--- config.mk ---
export PLATFORM = asap7
export DESIGN_NAME = mvm_job_arbiter
export DESIGN_NICKNAME = d
export VERILOG_FILES = /design/src/rtl/mvm_job_arbiter.sv
export SDC_FILE = /design/constraint.sdc
export NUM_CORES = 1
export LEC_CHECK = 0
export BUFFER_PORTS_ARGS = -buffer_cell BUFx2_ASAP7_75t_R
export CORE_MARGIN = 1.2
export CORE_UTILIZATION = 52
export CORNER = WC
export DETAILED_ROUTE_END_ITERATION = 16
export GPL_ROUTABILITY_DRIVEN = 0
export PLACE_DENSITY = 0.81
export SLEW_MARGIN = 20
export SYNTH_ARGS = -nofsm -noshare
export SYNTH_HDL_FRONTEND = slang
export SYNTH_SLANG_ARGS = --single-unit
--- constraint.sdc ---
# times in ps, capacitances in fF
create_clock -name clk -period 650 [get_ports clk]
set_clock_uncertainty 20 [all_clocks]
set_input_delay 32.5 -clock clk [delete_from_list [all_inputs] [get_ports clk]]
set_output_delay 32.5 -clock clk [all_outputs]
set_load 10 [all_outputs]
--- src/rtl/mvm_job_arbiter.sv ---
// mvm_job_arbiter: round-robin arbiter that serializes two clients' jobs onto one shared MVM engine
module mvm_job_arbiter #(
   parameter int K       = 32,
   parameter int logK    = 6,
   parameter int b       = 8,
   parameter int TIMEOUT = 4096
) (
   input  logic           clk,
   input  logic           reset,
   input  logic [1:0]     req,
   output logic [1:0]     gnt,
   input  logic [b-1:0]   in_data,
   input  logic           in_valid,
   output logic           in_ready,
   output logic [2*b-1:0] out_data,
   output logic           out_valid,
   output logic           out_id,
   output logic           busy,
   output logic           err,
   output logic           mvm_reset,
   output logic           mvm_load_matrix,
   output logic           mvm_load_vector,
   output logic           mvm_start,
   output logic [b-1:0]   mvm_data_in,
   input  logic           mvm_done,
   input  logic [2*b-1:0] mvm_data_out
);
   localparam int CW = 2*logK+1;
   localparam int WW = $clog2(TIMEOUT)+1;
   localparam logic [CW-1:0] LAST_A = CW'(K*K-1);
   localparam logic [CW-1:0] LAST_X = CW'(K-1);
   localparam logic [WW-1:0] LAST_W = WW'(TIMEOUT-1);

   typedef enum logic [2:0] {IDLE, LOAD_A, XFER_A, LOAD_X, XFER_X, START, WAIT, DRAIN} state_t;

   state_t        r_state, w_state;
   logic [CW-1:0] r_cnt;
   logic [WW-1:0] r_wcnt;
   logic          r_id, r_prio;
   logic          w_xfer, w_abort, w_pick;

   // next-state decode, abort detection and Moore-style outputs from the current state
   always_comb begin
      w_xfer          = (r_state == XFER_A) || (r_state == XFER_X);
      w_abort         = (w_xfer && !in_valid) || (r_state == WAIT && !mvm_done && r_wcnt == LAST_W);
      w_pick          = (req == 2'b11) ? r_prio : req[1];
      w_state         = r_state;
      case (r_state)
         IDLE:    w_state = |req ? LOAD_A : IDLE;
         LOAD_A:  w_state = XFER_A;
         XFER_A:  w_state = w_abort ? IDLE : (r_cnt == LAST_A) ? LOAD_X : XFER_A;
         LOAD_X:  w_state = XFER_X;
         XFER_X:  w_state = w_abort ? IDLE : (r_cnt == LAST_X) ? START : XFER_X;
         START:   w_state = WAIT;
         WAIT:    w_state = mvm_done ? DRAIN : w_abort ? IDLE : WAIT;
         DRAIN:   w_state = (r_cnt == LAST_X) ? IDLE : DRAIN;
         default: w_state = IDLE;
      endcase
      busy            = r_state != IDLE;
      gnt             = busy ? (r_id ? 2'b10 : 2'b01) : 2'b00;
      in_ready        = w_xfer;
      mvm_data_in     = w_xfer ? in_data : '0;
      out_valid       = r_state == DRAIN;
      out_data        = out_valid ? mvm_data_out : '0;
      out_id          = out_valid && r_id;
      err             = w_abort;
      mvm_reset       = reset || w_abort;
      mvm_load_matrix = r_state == LOAD_A;
      mvm_load_vector = r_state == LOAD_X;
      mvm_start       = r_state == START;
   end

   // state, phase counters, granted client and round-robin priority pointer
   always_ff @(posedge clk) begin
      if (reset) begin
         r_state <= IDLE;
         r_cnt   <= '0;
         r_wcnt  <= '0;
         r_id    <= 1'b0;
         r_prio  <= 1'b0;
      end else begin
         r_state <= w_state;
         r_cnt   <= (w_state == r_state) ? r_cnt + 1'b1 : '0;
         r_wcnt  <= (r_state == WAIT) ? r_wcnt + 1'b1 : '0;
         if (r_state == IDLE && |req) r_id <= w_pick;
         if (w_abort || (r_state == DRAIN && w_state == IDLE)) r_prio <= ~r_id;
      end
   end
endmodule

### After elaboration in Yosys (flattened, before gate mapping)

Cells that the tools add are included.

| storage, ports and cells | value |
|---|---|
| bits in registers | 31 |
| logic and storage cells | 54 |

| operators by class | value |
|---|---|
| $add $sub $neg | 2 |
| equality and inequality tests | 12 |
| muxes and demuxes | 14 |
| bitwise operators | 3 |
| reductions and logical operators | 18 |

Operator list:

| operator | number |
|---|---|
| 13-bit by 1-bit adder with 13-bit output, second input constant | 2 |
| 3-bit case mux with 8 select lines | 1 |
| 16-bit 2-to-1 mux | 1 |
| 13-bit by 10-bit equality test with 1-bit output, second input constant | 1 |
| 13-bit by 12-bit equality test with 1-bit output, second input constant | 1 |
| 13-bit by 5-bit equality test with 1-bit output, second input constant | 1 |
| 3-bit equality test, second input constant | 4 |
| 3-bit 2-to-1 mux | 4 |
| 8-bit 2-to-1 mux | 1 |
| 3-bit by 2-bit equality test with 1-bit output, second input constant | 2 |
| 1-bit logical AND | 6 |
| 3-bit logical NOT | 2 |
| 2-bit 2-to-1 mux | 3 |
| 2-bit OR reduction | 3 |
| 1-bit logical OR | 4 |
| 1-bit 2-to-1 mux | 4 |
| 3-bit by 1-bit equality test with 1-bit output, second input constant | 1 |
| 3-bit equality test | 1 |
| 1-bit NOT | 3 |
| 3-bit nonzero test | 1 |
| 2-bit equality test, second input constant | 1 |
| 1-bit logical NOT | 2 |

### Depth between registers and ports, before layout

Gate-level depths: netlist (run 1).

| depth | value |
|---|---|
| depth in word-level cells | 10 |
| mapped depth | 7 |
| depth with buffers taken out | 5 |

### Worst setup path after synthesis (run 1)

No wires, ideal clock.

| path | value |
|---|---|
| path kind | register to register |
| start point | register r_wcnt[0] |
| end point | register r_cnt[4] |
| library setup time | 8.9 ps |
| arrival time | 483.7 ps |
| data required time | 621.1 ps |
| slack | 137.3 ps |
| cell stages (with the launch flop) | 8 |
| period minus slack after synthesis | 512.7 ps |
| cell sequence | DFFHQNx1 -> OR5x1 -> BUFx3 -> OR5x2 -> OA31x2 -> AO221x2 -> BUFx6f -> AND5x1 |

| between the ends | value |
|---|---|
| cells in the longest elaborated chain, start to end | 9 |

RTL lines:

| element | RTL line | text |
|---|---|---|
| start: declaration | 38 | `logic [WW-1:0] r_wcnt;` |
| start signal: assignment | 84 | `r_wcnt <= (r_state == WAIT) ? r_wcnt + 1'b1 : '0;` |
| 13-bit by 12-bit equality test with 1-bit output (*) | 45 | `w_abort = (w_xfer && !in_valid) \|\| (r_state == WAIT && !mvm_done && r_wcnt == LAST_W);` |
| 1-bit logical AND (*) | 45 |  |
| 1-bit logical OR (*) | 45 |  |
| 3-bit 2-to-1 mux (2 in a row) | 55 | `WAIT: w_state = mvm_done ? DRAIN : w_abort ? IDLE : WAIT;` |
| 3-bit case mux with 8 select lines (*) | 48 | `case (r_state)` |
| 3-bit equality test (*) | 83 | `r_cnt <= (w_state == r_state) ? r_cnt + 1'b1 : '0;` |
| 1-bit NOT (no source line) (*) | -- |  |
| 2-bit OR reduction (no source line) (*) | -- |  |
| end signal: assignment | 83 |  |
| end: declaration | 37 | `logic [CW-1:0] r_cnt;` |

Mark *: on every way between the ends. The rest lies on a longest branch, timed or not.
A chain may end at the register's enable or synchronous reset.

### Worst setup path in the final report (run 1)

| path | value |
|---|---|
| start point | register r_wcnt[0] |
| end point | output port mvm_reset |

| between the ends | value |
|---|---|
| cells in the longest elaborated chain, start to end | 4 |

RTL lines:

| element | RTL line | text |
|---|---|---|
| 13-bit by 12-bit equality test with 1-bit output | 45 |  |
| 1-bit logical AND | 45 |  |
| 1-bit logical OR | 45 |  |
| 1-bit logical OR | 67 | `mvm_reset = reset \|\| w_abort;` |
| end: declaration | 20 | `output logic mvm_reset,` |

No other way between the ends.

==> results of run 1 <==
==> placed cells by master (no fill, tap or decap) <==
cell / instances
OA21x2: 2
AO21x1: 5
OR4x1: 3
AND4x2: 6
AO221x2: 1
OR3x1: 11
AOI21x1: 1
AND3x1: 23
OR2x4: 3
INVx1: 9
BUFx10: 1
AO22x1: 2
AND4x1: 1
NOR2x1: 5
OR2x2: 5
AOI211x1: 1
OR5x2: 3
AND5x1: 7
NOR3x1: 1
OA211x2: 1
XNOR2x2: 2
OA33x2: 1
XOR2x2: 7
AND2x2: 24
DFFHQNx1: 31
OA31x2: 2
BUFx2: 73
INVx2: 1
NAND2x1: 20
OR5x1: 2
OAI21x1: 5
NAND3x1: 2
BUFx24: 2
==> final cells by class <==
type,instances,area (µm²)
multi-input cells,146,15.2
fillers,250,14.9
flip-flops and latches,31,9.04
repair buffers,68,4.96
well taps,50,1.46
clock buffers,8,1.44
inverters,10,0.452
==> worst reg2reg max path, stage by stage, from the launching register on <==
cell      delay [ps]
DFFHQNx1         111
OR5x1            104
OR5x2            108
OA31x2            58
AO221x2           87
AND5x1            53
==> state kept, by name, indices dropped and copies added (netlist names) <==
register,cells
r_cnt,13
r_wcnt,13
r_state,3
r_id,1
r_prio,1
==> power groups by stage <==
stage | combinational, mW | clock (mW) | sequential, mW
2_1_floorplan | 0.0229 | 0 | 0.0487
3_3_place_gp | 0.0263 | 0 | 0.0490
3_5_place_dp | 0.0265 | 0 | 0.0490
4_1_cts | 0.0268 | 0.0521 | 0.0471
5_1_grt | 0.0277 | 0.0532 | 0.0472
6_report | 0.0268 | 0.0518 | 0.0471
==> Yosys cell counts, drive strengths merged <==
library cell	n
DFFHQN	31
AND2	24
AND3	23
NAND2	20
BUF	13
OR3	11
INV	10
OR2	8
AND4	7
AND5	7
XOR2	7
AO21	5
NOR2	5
OAI21	5
OR5	5
OR4	3
AO22	2
NAND3	2
OA21	2
OA31	2
XNOR2	2
AO221	1
AOI211	1
AOI21	1
NOR3	1
OA211	1
OA33	1
==> logic make-up after synthesis <==
kind of cell | synth area share [%]
and+or+nand+nor | 42.5
DFF | 34.7
buffers and inverters | 7.21
AOI/OAI and AO/OA | 10.1
xor gates and xnor gates | 5.53
==> stage by stage <==
stage          instance area (µm²)  setup slack [ps]  total power, mW
2_1_floorplan                 26.1               137           0.0716
4_1_cts                       32.5              50.2            0.126
6_report                      32.5              50.2            0.126
5_1_grt                       32.5              34.0            0.128
3_3_place_gp                  30.9               130           0.0753
3_5_place_dp                  30.9               121           0.0755
==> per-layer routing <==
| metal | track usage (%) | vias up | part of all wire [%] |
|---|---|---|---|
| M1 | - | 825 | - |
| M2 | 13.4 | 1023 | 34 |
| M3 | 14.3 | 129 | 47 |
| M4 | 2.33 | 57 | 8.5 |
| M5 | 4.13 | 0 | 10 |
| M6 | 0 | 0 | 0 |
| M7 | 0 | - | 0 |
==> path summary, 6_finish.rpt <==
kind,start,end,slack (ps),cells past startpoint
max,r_wcnt[0],mvm_reset,50,5
min,in_valid,r_state[0],11,4
max reg2reg,r_wcnt[0],r_cnt[8],113,5
min reg2reg,r_wcnt[4],r_wcnt[4],79,2
==> metrics.md, run 1 <==
| Metric | Value |
|---|---|
| Buffers on Ports | `64` |
| Clk Latency, worst-skew pair | `78 ps` |
| M3 WL post-DR | `246 µm` |
| Total die area | `89.9 µm²` |
| Max FO, Critical Path | `7` |
| Nets | `292` |
| Clk slew on worst S/H paths | `around 52 ps` |
| Crit-path max cell delay | `111 ps` |
| Vias | `a little over 2000` |
| Htree depth | `2` |
| Max-slew headroom | `34.9%` |
| Comb power frac | `21.3%` |
| Chip Height | `9.48 µm` |
| Post-CTS Setup Inserts | `0` |
| CP Data Required Time | `598 ps` |
| Period utilization | `92.3%` |
| Net Count, Synth | `230` |
| Setup TNS | `0 ps` |
| Hold/Removal Path Class | `primary input to flop` |
| Slowest stage cell, crit path | `DFFHQNx1` |
| Core box area | `47.4 µm²` |
| Flop pwr share | `37.5%` |
| Layout Utilization | `68.6%` |
| Tightest Pin Transition | `208 ps` |
| Crit. End Element | `primary output` |
| Vias per std cell | `roughly 6.5` |
| Synth area leaders | `DFFHQNx1 (35%), AND2x2 (8.0%), AND3x1 (7.7%)` |
| CTS tree | `built` |
| Dpl hpwl | `396 µm` |
| First-pass GRT wire length | `approximately 830 µm` |
| Row cnt | `25` |
| Post-Syn Instances | `200` |
| Starting Density | `a little under three fifths` |
| Initial DRC count | `68` |
| Worst vdd ir | `1.37 mV` |
| Max clock buf depth | `2` |
| Slew Limit Fails | `0` |
| Mean Syn Cell Area | `0.130 µm²` |
| WL/cell | `approximately 1.7 µm` |
| Library cells used by synthesis | `35` |
| Chip width | `between 9 and 10 µm` |
| Critical Path AT | `547 ps` |
| ANT cells | `0` |
| Crit-path cells | `OR5x1 -> OR5x2 -> OA31x2 -> NAND2x1 -> BUFx2` |
| Internal | `90.4 µW` |
| DRC viols | `0` |
| Num Clock Sinks | `31` |
| Leakage Power | `about 450 nW` |
| Tmin final | `600 ps` |
| Routed Antenna Nets | `0` |
| Netlist area before placement | `26.1 µm²` |
| # resized after CTS | `0` |
| Cell count after placement | `303` |
| Vias in the first global route | `1905` |
| Top delay family on crit path | `simple AND/OR/NAND/NOR gates` |
| Critical path class | `flop to primary output` |
| Cell Count, Final, Fillers Out | `313` |
| # hold bufs at CTS | `2` |
| Setup-failing EPs final | `0` |
| Yosys reg bits | `31` |
| Outcome | `complete, no violations` |
| CTS Root Cell | `BUFx2` |
| Sequential area share after synthesis | `34.7%` |
| NetSw | `34.8 µW` |
| Max-cap violations | `0` |
| Area growth syn-to-layout | `24.6%` |
| Pin count of the biggest net entering global routing | `21` |
| Tot GR Track Use | `6.99%` |
| Pwr/cell area | `3860 mW/mm²` |
| Routed M4 length | `about 44 µm` |
| Overflow after GRT | `0` |
| Pre-Repair DR Iteration Count | `3` |
| Sw Share | `27.7%` |
| Final hold vios | `0` |
| Drt total wl | `about 520 µm` |
| Share of layout cells above drive strength 1 | `51.0%` |
| Post-synth top area cell | `DFFHQNx1` |
| Worst Path Buf+Inv | `1` |
| Top-area cell type share of the netlist area | `34.7%` |
| Unrepaired setup endpoints after global routing | `no` |
| Hold Slack | `~11 ps` |
| Ys Warns | `1` |
| Wl on M2 | `175 µm` |
| Fmax | `between 1500 and 2000 MHz` |
| Clock Power Share | `around two fifths` |
| Num CTS Buffers | `5` |
| Kind of start point of the critical path | `flop` |
| I/O pin count | `65` |
Power figures use the tool's default switching activity.
==> inputs of run 2 (changes only) <==
--- a/config.mk
+++ b/config.mk
@@ -5,6 +5,7 @@
 export SDC_FILE = /design/constraint.sdc
 export NUM_CORES = 1
 export LEC_CHECK = 0
+export ABC_AREA = 1
 export BUFFER_PORTS_ARGS = -buffer_cell BUFx2_ASAP7_75t_R
 export CORE_MARGIN = 1.2
 export CORE_UTILIZATION = 52
==> run 2 against run 1 <==
  * Worst setup slack improved by 59 ps
  * Clock power decreased by 51%
  * Core utilization fell by 1.3 points
  * First-iteration DRC count fell by 69%
  * Via count grew 0.59%
  * Sequential share of layout area down 0.96 points
  * Synthesized cell count rose by 14%
  * Critical endpoint is now r_cnt[12]
  * Area after synthesis rose by 3.1%
  * Fmax up 11%
  * Die area rose by 2.3%
  * Register-to-register slack got worse by 3 ps
  * Largest cell class unchanged
==> metrics.md, run 2 <==
| Metric | Value |
|---|---|
| Outcome | `complete, no violations (unchanged)` |
| Post-synth top area cell | `DFFHQNx1 (unchanged)` |
| RR Startpoint | `r_wcnt[2] (was r_wcnt[0])` |
| Max-cap violations | `0 (unchanged)` |
| Most common cell in the netlist | `AND3x1 (was DFFHQNx1)` |
| Total die area | `92.0 µm² (was 89.9 µm²)` |
| Critical path origin | `r_wcnt[2] (was r_wcnt[0])` |
| Fmax | `1850 MHz (was 1670 MHz)` |
| Nets | `328 (was 292)` |
| Slowest stage cell, crit path | `DFFHQNx1 (unchanged)` |
| Most common cell after layout, fill and taps aside | `BUFx2 (unchanged)` |
| Tmin final | `540 ps (was 600 ps)` |
| Pre-Repair DR Iteration Count | `2 (was 3)` |
| Critical Path AT | `588 ps (was 547 ps)` |
| Drt total wl | `518 µm (was 520 µm)` |
| Vias in the first global route | `1907 (was 1905)` |
| Crit-path cells | `NOR2x1 -> NAND2x2 -> NOR2x2 -> NAND2x1 -> OAI21x1 -> INVx4 -> NAND2x1 -> OAI21x1 -> OAI21x1 -> NAND2x2 -> NOR2x1 (was OR5x1 -> OR5x2 -> OA31x2 -> NAND2x1 -> BUFx2)` |
| Placed cell areas | `32.5 µm² (was 30.9 µm²)` |
| Row cnt | `26 (was 25)` |
| Library cells used by synthesis | `24 (was 35)` |
| ANT cells | `0 (unchanged)` |
| Crit. End Element | `flop (was primary output)` |
| Critical Path Sink | `r_cnt[12] (was mvm_reset)` |
| Starting Density | `53.8% (was 55.0%)` |
| Initial DRC count | `21 (was 68)` |
| Yosys reg bits | `31 (unchanged)` |
| Routed Antenna Nets | `0 (unchanged)` |
| Post-CTS Setup Inserts | `0 (unchanged)` |
| Max FO, Critical Path | `10 (was 7)` |
| Main flop type after synthesis | `DFFHQNx1 (unchanged)` |
| Cell count after placement | `336 (was 303)` |
| Dpl hpwl | `427 µm (was 396 µm)` |
| DRC viols | `0 (unchanged)` |
| Cell Count, Final, Fillers Out | `351 (was 313)` |
| Tot GR Track Use | `7.07% (was 6.99%)` |
| Top-area cell type share of the netlist area | `33.6% (was 34.7%)` |
| Most frequent cells after synthesis | `AND3x1 (40), NOR2x1 (32), DFFHQNx1 (31) (was DFFHQNx1 (31), AND2x2 (24), AND3x1 (23))` |
| Ys Warns | `1 (unchanged)` |
| Clk Latency, worst-skew pair | `75 ps (was 78 ps)` |
| Netlist area before placement | `26.9 µm² (was 26.1 µm²)` |
| CTS Root Cell | `BUFx2 (unchanged)` |
| Crit-path max cell delay | `103 ps (was 111 ps)` |
| Core box area | `50.0 µm² (was 47.4 µm²)` |
| Worst setup margin | `110 ps (was 50.2 ps)` |
| Pre-CTS setup slack | `122 ps (was 121 ps)` |
| Num Clock Sinks | `31 (unchanged)` |
| Tightest Pin Transition | `121 ps (was 208 ps)` |
| Sw Share | `37.8% (was 27.7%)` |
| I/O pin count | `65 (unchanged)` |
| Slew Limit Fails | `0 (unchanged)` |
| Worst Path Buf+Inv | `1 (unchanged)` |
| Kind of start point of the critical path | `flop (unchanged)` |
| Clock Power Share | `22.1% (was 41.2%)` |
| Num CTS Buffers | `5 (unchanged)` |
| Setup-failing EPs final | `0 (unchanged)` |
| NetSw | `43.9 µW (was 34.8 µW)` |
| Vias per std cell | `5.83 (was 6.50)` |
| Final hold vios | `0 (unchanged)` |
| Critical path class | `flop to flop (was flop to primary output)` |
| Mean Syn Cell Area | `0.119 µm² (was 0.130 µm²)` |
| Routed M4 length | `75 µm (was 44 µm)` |
| Internal | `71.6 µW (was 90.4 µW)` |
| CP Data Required Time | `698 ps (was 598 ps)` |
| Overflow after GRT | `0 (unchanged)` |
| Biggest regs | `r_cnt x13, r_wcnt x13, r_state x3 (unchanged)` |
| Buffers on Ports | `64 (unchanged)` |
| Chip Height | `9.59 µm (was 9.48 µm)` |
| Net Count, Synth | `257 (was 230)` |
| Vias | `2046 (was 2034)` |
| Pwr/cell area | `3440 mW/mm² (was 3860 mW/mm²)` |
| Layout Utilization | `67.3% (was 68.6%)` |
| Final instance area | `33.7 µm² (was 32.5 µm²)` |
| Comb power frac | `35.2% (was 21.3%)` |
| Post-Syn Instances | `227 (was 200)` |
| Most common cell on crit path | `OAI21x1` |
| Worst vdd ir | `0.870 mV (was 1.37 mV)` |
| Clk slew on worst S/H paths | `45 ps (was 52 ps)` |
| WL/cell | `1.48 µm (was 1.66 µm)` |
| Fill cells | `268 (was 250)` |
| CTS tree | `built (unchanged)` |
| Synth area leaders | `DFFHQNx1 (34%), AND3x1 (13%), NOR2x1 (10%) (was DFFHQNx1 (35%), AND2x2 (8.0%), AND3x1 (7.7%))` |
| Hold/Removal Path Class | `primary input to flop (unchanged)` |
| WHS Path Cells | `4 (unchanged)` |
| Unrepaired setup endpoints after global routing | `no (unchanged)` |
| WP depth | `11 (was 5)` |
| M3 WL post-DR | `209 µm (was 246 µm)` |
| Period utilization | `83.1% (was 92.3%)` |
| Leakage Power | `445 nW (was 454 nW)` |
| Wl on M2 | `222 µm (was 175 µm)` |
| Pin count of the biggest net entering global routing | `20 (was 21)` |
| Worst r2r path cells | `11 (was 5)` |
| FF-to-FF setup slack | `110 ps (was 113 ps)` |
| Reg2reg end | `r_cnt[12] (was r_cnt[8])` |
| Htree depth | `2 (unchanged)` |
| Max clock buf depth | `2 (unchanged)` |
| Share of layout cells above drive strength 1 | `40.5% (was 51.0%)` |
| Chip width | `9.59 µm (was 9.48 µm)` |
| Setup TNS | `0 ps (unchanged)` |
| Sequential area share after synthesis | `33.6% (was 34.7%)` |
| Top delay family on crit path | `simple AND/OR/NAND/NOR gates (unchanged)` |
| Flop pwr share | `42.7% (was 37.5%)` |
| Commonest cells after routing, fill and taps aside | `BUFx2 (79), AND3x1 (40), NOR2x1 (32) (was BUFx2 (73), DFFHQNx1 (31), AND2x2 (24))` |
| Synth async-reset ratio | `0% (unchanged)` |
| First-pass GRT wire length | `836 µm (was 828 µm)` |
| Max-slew headroom | `62.2% (was 34.9%)` |
| Area growth syn-to-layout | `25.2% (was 24.6%)` |
run 2: cell count changes in the layout (fill, tap and decap cells not counted), moves of 4 or more:
cell	change
NOR2x1	+27
AND3x1	+17
INVx1	+15
OR3x1	-9
AND2x2	-8
AND5x1	-7
AND4x2	-6
BUFx2	+6
NAND2x1	+6
AOI21x1	+4
run 2: logic make-up (layout without fill, tap and decap cells):
family	after synthesis	count (layout)	share of synthesized area, %
compound gates	24	24	10.1
xor+xnor	10	10	5.96
simple gates	128	128	43.4
flops	31	31	33.6
buf+inv	34	106	6.94
run 2: how the worst min path moves through the flow:
stage	start	end	slack [ps]
3_3_place_gp	reset	r_state[1]	42
2_1_floorplan	reset	r_id	4
4_1_cts	reset	r_state[2]	3
5_1_grt	reset	r_state[2]	2
3_5_place_dp	reset	r_state[1]	41
6_report	reset	r_state[2]	5
run 2: final cells by class:
| class | count | area (µm²) | area share (%) |
|---|---|---|---|
| multi-input cells | 162 | 16.0 | 47.5 |
| well taps | 52 | 1.52 | 4.50 |
| repair buffers | 73 | 5.32 | 15.8 |
| clock buffers | 8 | 0.671 | 1.99 |
| flip-flops and latches | 31 | 9.04 | 26.8 |
| inverters | 25 | 1.14 | 3.38 |
run 2: layer usage:
layer / up-vias / global-route usage (%) / share of wire, %
M6: 0 / 0 / 0
M7: - / 0 / 0
M4: 12 / 3.49 / 14
M2: 1065 / 16.4 / 43
M5: 0 / 1.94 / 1.7
M1: 865 / - / -
M3: 104 / 12.8 / 40
run 2: worst register-to-register path, stage delays in order (launching register included):
cell and delay (ps):
DFFHQNx1 103, NOR2x1 42, NAND2x2 39, NOR2x2 35
NAND2x1 35, OAI21x1 39, INVx4 28, NAND2x1 28
OAI21x1 29, OAI21x1 32, NAND2x2 67, NOR2x1 36
run 2: power by group through the flow:
stage | sequential [mW] | clock, mW | combinational (mW)
final | 0.0495 | 0.0256 | 0.0408
after global routing | 0.0497 | 0.0275 | 0.0426
after CTS | 0.0495 | 0.0260 | 0.0411
after detailed placement | 0.0514 | 0 | 0.0400
after global placement | 0.0514 | 0 | 0.0398
after floorplan | 0.0501 | 0 | 0.0343
run 2: repair_timing:
action                    CTS  global route
gates resized for setup     0             0
hold endpoints to repair    3             0
hold buffers                7             0
run 2: stage by stage:
stage | total power, mW | hold WS (ps)
CTS | 0.117 | 2.78
global route | 0.120 | 2.24
global placement | 0.0912 | 41.7
detailed placement | 0.0914 | 41.2
finish | 0.116 | 4.57
floorplan | 0.0844 | 3.82
